==> config.mk <==
export PLATFORM = asap7
export DESIGN_NAME = wallace_mac_flat
export DESIGN_NICKNAME = d
export VERILOG_FILES = /design/src/rtl/wallace_mac_if.sv /design/src/rtl/wallace_mac.sv /design/src/flat_wrapper.sv
export SDC_FILE = /design/constraint.sdc
export NUM_CORES = 1
export LEC_CHECK = 0
export BUFFER_PORTS_ARGS = -buffer_cell BUFx2_ASAP7_75t_R
export CAP_MARGIN = 10
export CORE_UTILIZATION = 45
export CORNER = WC
export CTS_BUF_LIST = BUFx8_ASAP7_75t_R
export CTS_CLUSTER_DIAMETER = 20
export CTS_CLUSTER_SIZE = 8
export DETAILED_ROUTE_END_ITERATION = 16
export HOLD_SLACK_MARGIN = 3.0
export PLACE_DENSITY = 0.75
export SETUP_SLACK_MARGIN = 40.0
export SYNTH_ARGS = -nofsm -noshare
export SYNTH_HDL_FRONTEND = slang
export SYNTH_SLANG_ARGS = --single-unit
==> constraint.sdc <==
# times in ps, capacitances in fF
create_clock -name clk -period 1000 [get_ports clk]
set_clock_uncertainty 20 [all_clocks]
set_input_delay 150 -clock clk [delete_from_list [all_inputs] [get_ports clk]]
set_output_delay 150 -clock clk [all_outputs]
set_load 2 [all_outputs]
==> src/rtl/wallace_mac_if.sv <==
// Handshake bundle for wallace_mac: operand stream in, accumulated result out.
interface wallace_mac_if #(
  parameter int unsigned ACC_W = 24,
  parameter int unsigned CNT_W = 8
) ();
  logic             in_valid;
  logic             in_ready;
  logic [7:0]       a;
  logic [7:0]       b;
  logic             in_last;
  logic             out_valid;
  logic             out_ready;
  logic [ACC_W-1:0] out_sum;
  logic [CNT_W-1:0] out_count;
  logic             out_ovf;

  modport master (
    output in_valid, a, b, in_last, out_ready,
    input  in_ready, out_valid, out_sum, out_count, out_ovf
  );

  modport slave (
    input  in_valid, a, b, in_last, out_ready,
    output in_ready, out_valid, out_sum, out_count, out_ovf
  );
endinterface

==> src/rtl/wallace_mac.sv <==
// Pipelined multiply-accumulate behind an 8x8 Wallace-tree multiplier.
// Optional WALLACE_MAC_SATURATE_EN clamps the sum on overflow instead of wrapping.
module wallace_mac #(
  parameter int unsigned ACC_W = 24,
  parameter int unsigned CNT_W = 8
) (
  input  logic          clk,
  input  logic          rst,
  wallace_mac_if.slave  bus
);
  localparam int unsigned SUM_W = ACC_W + 1;
  localparam logic [CNT_W-1:0] CNT_MAX = '1;

  logic             w_adv;
  logic             r_s1_v;
  logic             r_s1_last;
  logic [7:0]       r_s1_a;
  logic [7:0]       r_s1_b;
  logic [15:0]      w_asn;
  logic             r_s2_v;
  logic             r_s2_last;
  logic [15:0]      r_s2_p;
  logic [ACC_W-1:0] r_acc;
  logic [CNT_W-1:0] r_cnt;
  logic             r_ovf;
  logic [SUM_W-1:0] w_nxt;
  logic             w_carry;
  logic [ACC_W-1:0] w_acc_nxt;
  logic [CNT_W-1:0] w_cnt_nxt;
  logic             w_done;
  logic             r_out_valid;
  logic [ACC_W-1:0] r_out_sum;
  logic [CNT_W-1:0] r_out_count;
  logic             r_out_ovf;

  // Whole pipeline moves in lockstep; only a held, unconsumed result stalls it.
  assign w_adv        = !r_out_valid || bus.out_ready;
  assign bus.in_ready = w_adv;

  always_ff @(posedge clk) begin
    if (rst) begin
      r_s1_v    <= 1'b0;
      r_s1_last <= 1'b0;
      r_s1_a    <= 8'd0;
      r_s1_b    <= 8'd0;
    end else if (w_adv) begin
      r_s1_v <= bus.in_valid;
      if (bus.in_valid) begin
        r_s1_a    <= bus.a;
        r_s1_b    <= bus.b;
        r_s1_last <= bus.in_last;
      end
    end
  end

  wallace u_wallace (
    .a   (r_s1_a),
    .b   (r_s1_b),
    .asn (w_asn)
  );

  always_ff @(posedge clk) begin
    if (rst) begin
      r_s2_v    <= 1'b0;
      r_s2_last <= 1'b0;
      r_s2_p    <= 16'd0;
    end else if (w_adv) begin
      r_s2_v    <= r_s1_v;
      r_s2_last <= r_s1_last;
      r_s2_p    <= w_asn;
    end
  end

  assign w_nxt     = SUM_W'(r_acc) + SUM_W'(r_s2_p);
  assign w_carry   = w_nxt[ACC_W];
  assign w_cnt_nxt = (r_cnt == CNT_MAX) ? r_cnt : r_cnt + CNT_W'(1);
  assign w_done    = r_s2_v && r_s2_last;

`ifdef WALLACE_MAC_SATURATE_EN
  assign w_acc_nxt = w_carry ? {ACC_W{1'b1}} : w_nxt[ACC_W-1:0];
`else
  assign w_acc_nxt = w_nxt[ACC_W-1:0];
`endif

  // Completion loads the result and restarts the accumulator on the same edge.
  always_ff @(posedge clk) begin
    if (rst) begin
      r_acc       <= '0;
      r_cnt       <= '0;
      r_ovf       <= 1'b0;
      r_out_valid <= 1'b0;
      r_out_sum   <= '0;
      r_out_count <= '0;
      r_out_ovf   <= 1'b0;
    end else if (w_adv) begin
      r_out_valid <= w_done;
      if (w_done) begin
        r_out_sum   <= w_acc_nxt;
        r_out_count <= w_cnt_nxt;
        r_out_ovf   <= r_ovf | w_carry;
        r_acc       <= '0;
        r_cnt       <= '0;
        r_ovf       <= 1'b0;
      end else if (r_s2_v) begin
        r_acc <= w_acc_nxt;
        r_cnt <= w_cnt_nxt;
        r_ovf <= r_ovf | w_carry;
      end
    end
  end

  assign bus.out_valid = r_out_valid;
  assign bus.out_sum   = r_out_sum;
  assign bus.out_count = r_out_count;
  assign bus.out_ovf   = r_out_ovf;
endmodule

// 8x8 unsigned multiplier: eight partial products folded by a 3:2 carry-save tree.
module wallace (
  input  logic [7:0]  a,
  input  logic [7:0]  b,
  output logic [15:0] asn
);
  logic [15:0] w_pp [8];
  logic [15:0] w_s0, w_c0, w_s1, w_c1, w_s2, w_c2;
  logic [15:0] w_s3, w_c3, w_s4, w_c4, w_s5, w_c5;

  function automatic logic [15:0] csa_s(input logic [15:0] x, input logic [15:0] y,
                                        input logic [15:0] z);
    return x ^ y ^ z;
  endfunction

  function automatic logic [15:0] csa_c(input logic [15:0] x, input logic [15:0] y,
                                        input logic [15:0] z);
    return ((x & y) | (x & z) | (y & z)) << 1;
  endfunction

  for (genvar gi = 0; gi < 8; gi++) begin : g_pp
    assign w_pp[gi] = b[gi] ? (16'(a) << gi) : 16'd0;
  end

  // Level 1: 8 -> 6 rows
  assign w_s0 = csa_s(w_pp[0], w_pp[1], w_pp[2]);
  assign w_c0 = csa_c(w_pp[0], w_pp[1], w_pp[2]);
  assign w_s1 = csa_s(w_pp[3], w_pp[4], w_pp[5]);
  assign w_c1 = csa_c(w_pp[3], w_pp[4], w_pp[5]);
  // Level 2: 6 -> 4 rows
  assign w_s2 = csa_s(w_s0, w_c0, w_s1);
  assign w_c2 = csa_c(w_s0, w_c0, w_s1);
  assign w_s3 = csa_s(w_c1, w_pp[6], w_pp[7]);
  assign w_c3 = csa_c(w_c1, w_pp[6], w_pp[7]);
  // Level 3: 4 -> 3 rows, level 4: 3 -> 2 rows
  assign w_s4 = csa_s(w_s2, w_c2, w_s3);
  assign w_c4 = csa_c(w_s2, w_c2, w_s3);
  assign w_s5 = csa_s(w_s4, w_c4, w_c3);
  assign w_c5 = csa_c(w_s4, w_c4, w_c3);

  assign asn = w_s5 + w_c5;
endmodule

==> src/flat_wrapper.sv <==
// flat-port wrapper written by rule: the top's interface ports become plain ports
module wallace_mac_flat 
#(
  parameter int unsigned ACC_W = 24,
  parameter int unsigned CNT_W = 8
)
  (clk, rst, bus_in_valid, bus_a, bus_b, bus_in_last, bus_out_ready, bus_in_ready, bus_out_valid, bus_out_sum, bus_out_count, bus_out_ovf);
  wallace_mac_if #(.ACC_W(ACC_W), .CNT_W(CNT_W)) bus_i ();
  input  logic clk;
  input  logic rst;
  input wire logic [$bits(bus_i.in_valid)-1:0] bus_in_valid;
  input wire logic [$bits(bus_i.a)-1:0] bus_a;
  input wire logic [$bits(bus_i.b)-1:0] bus_b;
  input wire logic [$bits(bus_i.in_last)-1:0] bus_in_last;
  input wire logic [$bits(bus_i.out_ready)-1:0] bus_out_ready;
  output wire logic [$bits(bus_i.in_ready)-1:0] bus_in_ready;
  output wire logic [$bits(bus_i.out_valid)-1:0] bus_out_valid;
  output wire logic [$bits(bus_i.out_sum)-1:0] bus_out_sum;
  output wire logic [$bits(bus_i.out_count)-1:0] bus_out_count;
  output wire logic [$bits(bus_i.out_ovf)-1:0] bus_out_ovf;
  assign bus_i.in_valid = bus_in_valid;
  assign bus_i.a = bus_a;
  assign bus_i.b = bus_b;
  assign bus_i.in_last = bus_in_last;
  assign bus_i.out_ready = bus_out_ready;
  assign bus_in_ready = bus_i.in_ready;
  assign bus_out_valid = bus_i.out_valid;
  assign bus_out_sum = bus_i.out_sum;
  assign bus_out_count = bus_i.out_count;
  assign bus_out_ovf = bus_i.out_ovf;
  wallace_mac #(.ACC_W(ACC_W), .CNT_W(CNT_W)) u_core (.clk(clk), .rst(rst), .bus(bus_i));
endmodule
After elaboration in Yosys (flattened, before gate mapping). Cells that the tools add are included.

$add $sub $neg: 3. Equality and inequality tests: 1. Mux-type cells: 15. Bitwise logic cells: 43. Reductions and logical operators: 7.

Operators by type and width (number): OR 15 bit (4); 2-to-1 mux 24 bit (2); AND 14 x 15 -> 15 bit (3); AND 15 bit (3); 2-to-1 mux 8 bit (4); OR 14 x 15 -> 15 bit (2); bitwise XOR 14 x 15 -> 15 bit (2); AND 11 x 13 -> 13 bit (2); OR 13 bit (2); adder 24 x 16 -> 25 bit (1); adder 16 bit (1); bitwise XOR 15 x 16 -> 16 bit (1); bitwise XOR 16 bit (1); AND 13 x 15 -> 15 bit (1); 2-to-1 mux 15 bit (1); AND 13 x 14 -> 14 bit (1); AND 14 bit (1); 2-to-1 mux 14 bit (1); bitwise XOR 13 x 14 -> 14 bit (1); bitwise XOR 14 bit (1); AND 10 x 13 -> 13 bit (1); AND 12 x 13 -> 13 bit (1); 2-to-1 mux 13 bit (1); OR 11 x 13 -> 13 bit (1); other kinds (27) (30).

Flip-flop bits (word level): 103. Bits of input ports: 21. Logic and storage cells: 83.

Depth between registers and ports, before layout.
Word-level depth: 14. Depth in mapped cells: 19. Depth with buffers taken out: 17.

By module. From an unflattened synthesis, not the netlist that was laid out.

Cell total of the unflattened synthesis: 975. Area, all modules: 117.631 µm².

Modules (own cells, without submodules): wallace_mac (times used 1, cells each 729, area an instance 89.594 µm², seq. area each 30.035 µm²); wallace (times used 1, cells each 246, area an instance 28.037 µm², seq. area each 0.000 µm²).

Least setup slack after synthesis. Ideal clock, no wire load.

Kind: register to register. Start: register u_core.r_s1_a[6]. End: register u_core.r_s2_p[12]. Setup time: 8.5 ps. Arrival: 1007.6 ps. Path slack: -36.1 ps. Stages on the path, launching flop included: 17. Path buffers: 2. Period minus slack after synthesis: 1036.1 ps. Path through: DFFHQNx1 -> BUFx2 -> NOR2x1 -> INVx1 -> FAx1 -> FAx1 -> INVx1 -> FAx1 -> FAx1 -> FAx1 -> INVx1 -> MAJx2 -> AOI221x1 -> OA22x2 -> XNOR2x2 -> OA211x2 -> BUFx2.

Word-level cells in the longest chain between the ends: 14. Elaborated cells between the ends (all ways): 49. Those cells by class: add/sub: 1; mux: 7; bitwise: 41.

Ends and longest elaborated chain: start: declaration (line wallace_mac.sv:17) `logic [7:0] r_s1_a;`; start signal: assignment (line wallace_mac.sv:49) `r_s1_a <= bus.a;`; 2-to-1 mux 8 bit (tied with other cells) (line wallace_mac.sv:139) `assign w_pp[gi] = b[gi] ? (16'(a) << gi) : 16'd0;`; AND 8 x 9 -> 9 bit / AND 8 x 10 -> 10 bit (equally long branches) (line wallace_mac.sv:135) `return ((x & y) | (x & z) | (y & z)) << 1;`; OR 9 x 10 -> 10 bit (line wallace_mac.sv:135); OR 10 bit (line wallace_mac.sv:135); AND 10 x 11 -> 11 bit (line wallace_mac.sv:135); OR 11 x 13 -> 13 bit (line wallace_mac.sv:135); OR 13 bit (line wallace_mac.sv:135); AND 13 x 14 -> 14 bit (line wallace_mac.sv:135); OR 14 x 15 -> 15 bit (line wallace_mac.sv:135); OR 15 bit (line wallace_mac.sv:135); AND 15 bit (line wallace_mac.sv:135); OR 15 bit (2 in series) (line wallace_mac.sv:135); adder 16 bit * (line wallace_mac.sv:158) `assign asn = w_s5 + w_c5;`; end signal: assignment (line wallace_mac.sv:70) `r_s2_p <= w_asn;`; end: declaration (line wallace_mac.sv:22) `logic [15:0] r_s2_p;`.

Every way passes the cells marked *; elsewhere a longest branch is shown, timed or not. A chain may end at the register's enable or synchronous reset.

Worst setup path after layout.
Start: register u_core.r_s1_b[4]. End: register u_core.r_s2_p[15].

Word-level cells in the longest chain between the ends: 13. Elaborated cells between the ends (all ways): 33. Those cells by class: add/sub: 1; mux: 1; bitwise: 31.

Ends and longest elaborated chain: start: declaration (line wallace_mac.sv:18) `logic [7:0] r_s1_b;`; start signal: assignment (line wallace_mac.sv:50) `r_s1_b <= bus.b;`; 2-to-1 mux 12 bit * (line wallace_mac.sv:139); bitwise XOR 11 x 12 -> 12 bit / AND 11 x 12 -> 12 bit (equally long branches) (line wallace_mac.sv:130, wallace_mac.sv:135); bitwise XOR 12 x 13 -> 13 bit / OR 12 x 13 -> 13 bit (equally long branches) (line wallace_mac.sv:130, wallace_mac.sv:135); AND 10 x 13 -> 13 bit / OR 13 bit (equally long branches) (line wallace_mac.sv:135); OR 11 x 13 -> 13 bit / bitwise XOR 14 bit (equally long branches) (line wallace_mac.sv:135, wallace_mac.sv:130); OR 13 bit / bitwise XOR 14 x 15 -> 15 bit (equally long branches) (line wallace_mac.sv:135, wallace_mac.sv:130); AND 13 x 14 -> 14 bit / AND 13 x 15 -> 15 bit (equally long branches) (line wallace_mac.sv:135); OR 14 x 15 -> 15 bit (line wallace_mac.sv:135); OR 15 bit (line wallace_mac.sv:135); AND 15 bit (line wallace_mac.sv:135); OR 15 bit (2 in series) (line wallace_mac.sv:135); adder 16 bit * (line wallace_mac.sv:158).

Marked as above.

==> results.md <==
Outcome:
- The run finished with clean final reports.

Setup path:
- The category of the worst setup path launch point is a flop.
- The number of cells on the worst reg-to-reg path is 14.
- The data arrival time at the worst-slack endpoint is 1013 ps.
- In this run the worst path has a maximum fanout of 7.
- The startpoint of the worst-slack reg-to-reg timing path is u_core.r_s1_b[4].
- The reg-to-reg setup timing slack is 42 ps.
- The kind of critical path is reg2reg.
- The worst setup path is captured at a flop.
- At the worst endpoint, the required time is 1054 ps.
- The destination of the worst register-to-register timing path is u_core.r_s2_p[15].

Global routing:
- The M4 usage is 0.0194.
- The maximum number of pins on one net before global-route repair is 46.
- Global routing finished with a remaining overflow of 0.
- The M3 routing resource usage after global routing is 0.151.
- The wire length of the first global-routing pass is 3050 um.
- In the global route stage, M2 resource usage came out at 0.177.
- The via count of the first global-routing pass came to 6657.
- The total track usage is 0.0741.
- In this run the most used layer during global routing was M2.

Power:
- The completed layout was analyzed and its total power is 0.223 mW.
- The fraction of power consumed by sequential logic is 0.475.
- Of the total power, the share spent switching nets is 0.297.
- The static leakage is 1530 nW.
- The power density normalized to cell area is 1910 nW/um2.
- The share of total power in the clock network is 0.286.
- The worst-case IR drop observed on VDD is 977 uV.
- The net switching power is 0.0664 mW.
- Of the total power, combinational logic draws 0.239.
- Internal power comes to 0.155 mW.

Final layout:
- In the layout the commonest cells are INVx1 (107), DFFHQNx1 (103), BUFx2 (100).
- The count of placed standard cells in the final layout, fillers left out is 1033.
- In the final layout, the share of cells above drive strength 1 is 0.422.
- The number of filler instances in the final layout is 1186.
- The area growth from synthesis to layout is 6.23%.
- Once layout is done, the placed cells without fillers occupy 117 um2.
- Summing all multi-input logic gate instances after layout gives 67.3 um2.
- The most common cell after layout, fill and taps aside is INVx1.
- For this run, the post-layout net count is 972.
- Summing all flip-flop and latch instances after layout gives 30.0 um2.
- The number of antenna diodes in the final layout is 0.

Route:
- The M3 layer wire length in the routed design is 903 um.
- After detailed routing, the average wire length per cell comes to 1.77 um.
- Summed over all layers, the routed wires come to 1830 um.
- The via-per-instance ratio is 6.98.
- The total vias in the final route is 7212.
- The iteration-0 DRC count of the detailed router is 175.
- The routed wire length on M4 is 130 um.
- In the final routing, the length of wire on M2 measures 774 um.
- The detail route stage leaves a number of antenna-violating nets equal to 0.
- The pre-antenna-repair detailed-routing pass consisted of 4 iterations.
- The number of DRC violations after detailed routing is 0.

Floorplan:
- The effective utilization at floorplan is 0.458.
- The number of placed I/O pins is 56.
- The die covers 311 um2.
- From bottom edge to top edge, the die measures 17.6 um.
- The core box area is 240 um2.
- The width of the die is 17.6 um.
- The floorplan has 57 rows.

STA:
- The final number of max-transition violations came to 0.
- The worst setup slack after layout is 41.7 ps.
- The final number of hold-violating endpoints was 0.
- Static timing analysis puts the maximum clock frequency at 1040 MHz.
- After layout, the minimum clock period comes to 958 ps.
- The share of the cycle needed by the critical path after routing is 0.958.
- In this run the tightest slew margin relative to its limit is 0.213.
- The count of endpoints failing setup in the final report is 0.
- The sum of negative setup slack is 0 ps.
- Setup repair after global routing could not meet its margin everywhere.
- The transition time at the pin with the least slew margin is 252 ps.

Logic synthesis:
- The share of synthesized area in the top cell type comes to 0.273.
- The cell area that synthesis handed to floorplanning was 110 um2.
- The number of distinct standard cells referenced by the synthesized netlist is 40.
- The most used flip-flop cell after synthesis is DFFHQNx1.
- Yosys attributes the largest share of cell area to DFFHQNx1 (27%), XNOR2x2 (7.3%), BUFx2 (6.9%).
- The number of standard cells after synthesis is 896.
- The Yosys warning count is 1.
- The average footprint of a synthesized cell is 0.123 um2.
- Counting flops and latches in the post-synthesis netlist gives 103.
- The number of nets in the synthesized netlist is 953.
- The sequential-to-total area share from yosys stat is 0.273.
- Of all cell types, the one taking the most synthesized area is DFFHQNx1.
- In the synthesized netlist the async set-or-reset flop fraction comes to 0.

Clocking:
- The clock drives 103 sinks.
- At the later pin of the worst-skew pair, clock insertion delay measures 81 ps.
- TritonCTS built the clock tree.
- The CTS H-tree depth is 3.
- The clock-pin slew of the registers on the worst-case setup and hold paths is 31 ps.
- Counting the buffers created by CTS gives 9.
- The clock root buffer master is BUFx8.
- The clock passes through at most 2 buffers.

Placement:
- Before CTS, the worst setup slack after placement is -17.2 ps.
- Once placement completed, the tool counted placed cells totaling 991.
- At the end of routability-driven placement, the weighted congestion stood at 0.547.
- Summed over all nets, the half-perimeter wirelength after detailed placement is 1370 um.
- In this run the tool buffered the top-level ports with 55 buffer cells.
- The standard cell area after detailed placement is 112 um2.

Worst hold path:
- The sink of the worst hold path is u_core.r_ovf.
- In this run the worst hold path is classified as reg2reg.
- The startpoint of the lowest-slack hold path is u_core.r_ovf.
- Along the worst hold path, the cell count comes to 1.

Job:
- The tool flagged a number of max-cap violations equal to 0.
-- per-layer routing --
metal / part of all wire / vias up
M4: 0.071 / 23
M1: - / 2863
M5: 0.013 / 0
M7: 0 / -
M3: 0.49 / 331
M6: 0 / 0
M2: 0.42 / 3995
-- per-stage QoR --
stage,hold WS (ps),util
finish,56.2,0.487
global route,59.0,0.487
CTS,56.9,0.482
detailed placement,56.8,0.466
global placement,55.6,0.466
floorplan,54.1,-
-- power by group through the flow --
stage | clock network, mW | registers (mW) | logic (mW)
after floorplan | 0 | 0.107 | 0.0486
after global placement | 0 | 0.110 | 0.0500
after detailed placement | 0 | 0.110 | 0.0503
after CTS | 0.0646 | 0.106 | 0.0523
after global routing | 0.0673 | 0.106 | 0.0560
final | 0.0639 | 0.106 | 0.0533
-- sequential cells by signal (all words and copies together) (netlist names) --
signal and count:
u_core.bus.out_ovf 1, u_core.r_s1_last 1, u_core.r_ovf 1, u_core.r_s1_a 8
u_core.r_acc 24, u_core.r_s1_b 8, u_core.r_s1_v 1, u_core.r_s2_v 1
u_core.bus.out_count 8, u_core.r_s2_p 16, u_core.r_cnt 8, u_core.bus.out_sum 24
u_core.r_s2_last 1, u_core.bus.out_valid 1
-- cells in the mapped netlist (8+ instances only) --
master	n
BUFx2	104
INVx1	109
OAI21x1	10
OA211x2	60
NAND2x1	62
OR2x2	42
OA21x2	21
DFFHQNx1	103
NOR2x1	76
XOR2x2	18
MAJx2	21
AND3x1	13
OR3x1	37
AO22x1	8
AND2x2	27
OAI22x1	10
XNOR2x2	50
AO21x1	20
AO221x1	10
FAx1	36
-- worst max-delay path by stage --
stage	start	to	slack (ps)	cells after the start
2_1_floorplan	u_core.r_s1_a[6]	u_core.r_s2_p[15]	-18	15
3_3_place_gp	u_core.r_s1_b[3]	u_core.r_s2_p[14]	-0.1	14
3_5_place_dp	u_core.r_s1_b[4]	u_core.r_s2_p[14]	-17	15
4_1_cts	u_core.r_s1_a[6]	u_core.r_s2_p[14]	36	17
5_1_grt	u_core.r_s1_b[3]	u_core.r_s2_p[14]	7	16
6_report	u_core.r_s1_b[4]	u_core.r_s2_p[15]	42	14
-- critical path, cell delays in order (launching register included) --
cell	delay, ps
DFFHQNx1	114
OR2x2	57
FAx1	86
BUFx3	43
XOR2x2	53
FAx1	69
INVx1	30
FAx1	139
BUFx3	51
AND2x4	30
AO221x1	54
OR4x1	71
AO31x2	34
OA211x2	51
OA211x2	49
-- layout make-up --
| cell class | instances | area share |
|---|---|---|
| Clock buffer | 9 | 0.0135 |
| Clock inverter | 6 | 0.00923 |
| Timing Repair Buffer | 117 | 0.0753 |
| Tap cell | 114 | 0.0284 |
| Multi-Input combinational cell | 575 | 0.575 |
| Sequential cell | 103 | 0.257 |
| Inverter | 109 | 0.0410 |
-- kinds of logic (layout without fill, tap and decap cells) --
group / Yosys count / count (layout) / share of synthesized area
and+or+nand+nor: 276 / 276 / 0.223
xor gates and xnor gates: 70 / 70 / 0.102
buffers and inverters: 218 / 241 / 0.118
AOI/OAI and AO/OA: 172 / 172 / 0.192
adders and majority gates: 57 / 57 / 0.0918
DFF: 103 / 103 / 0.273
-- what timing repair did --
action                     CTS  global route
setup buffers               15            12
resized for setup            2             6
pin swaps                   12            18
hold buffers                 0             0
setup endpoints to repair    6             6
cloned                       0             0
No activity file was read; power rests on OpenSTA's default activity.
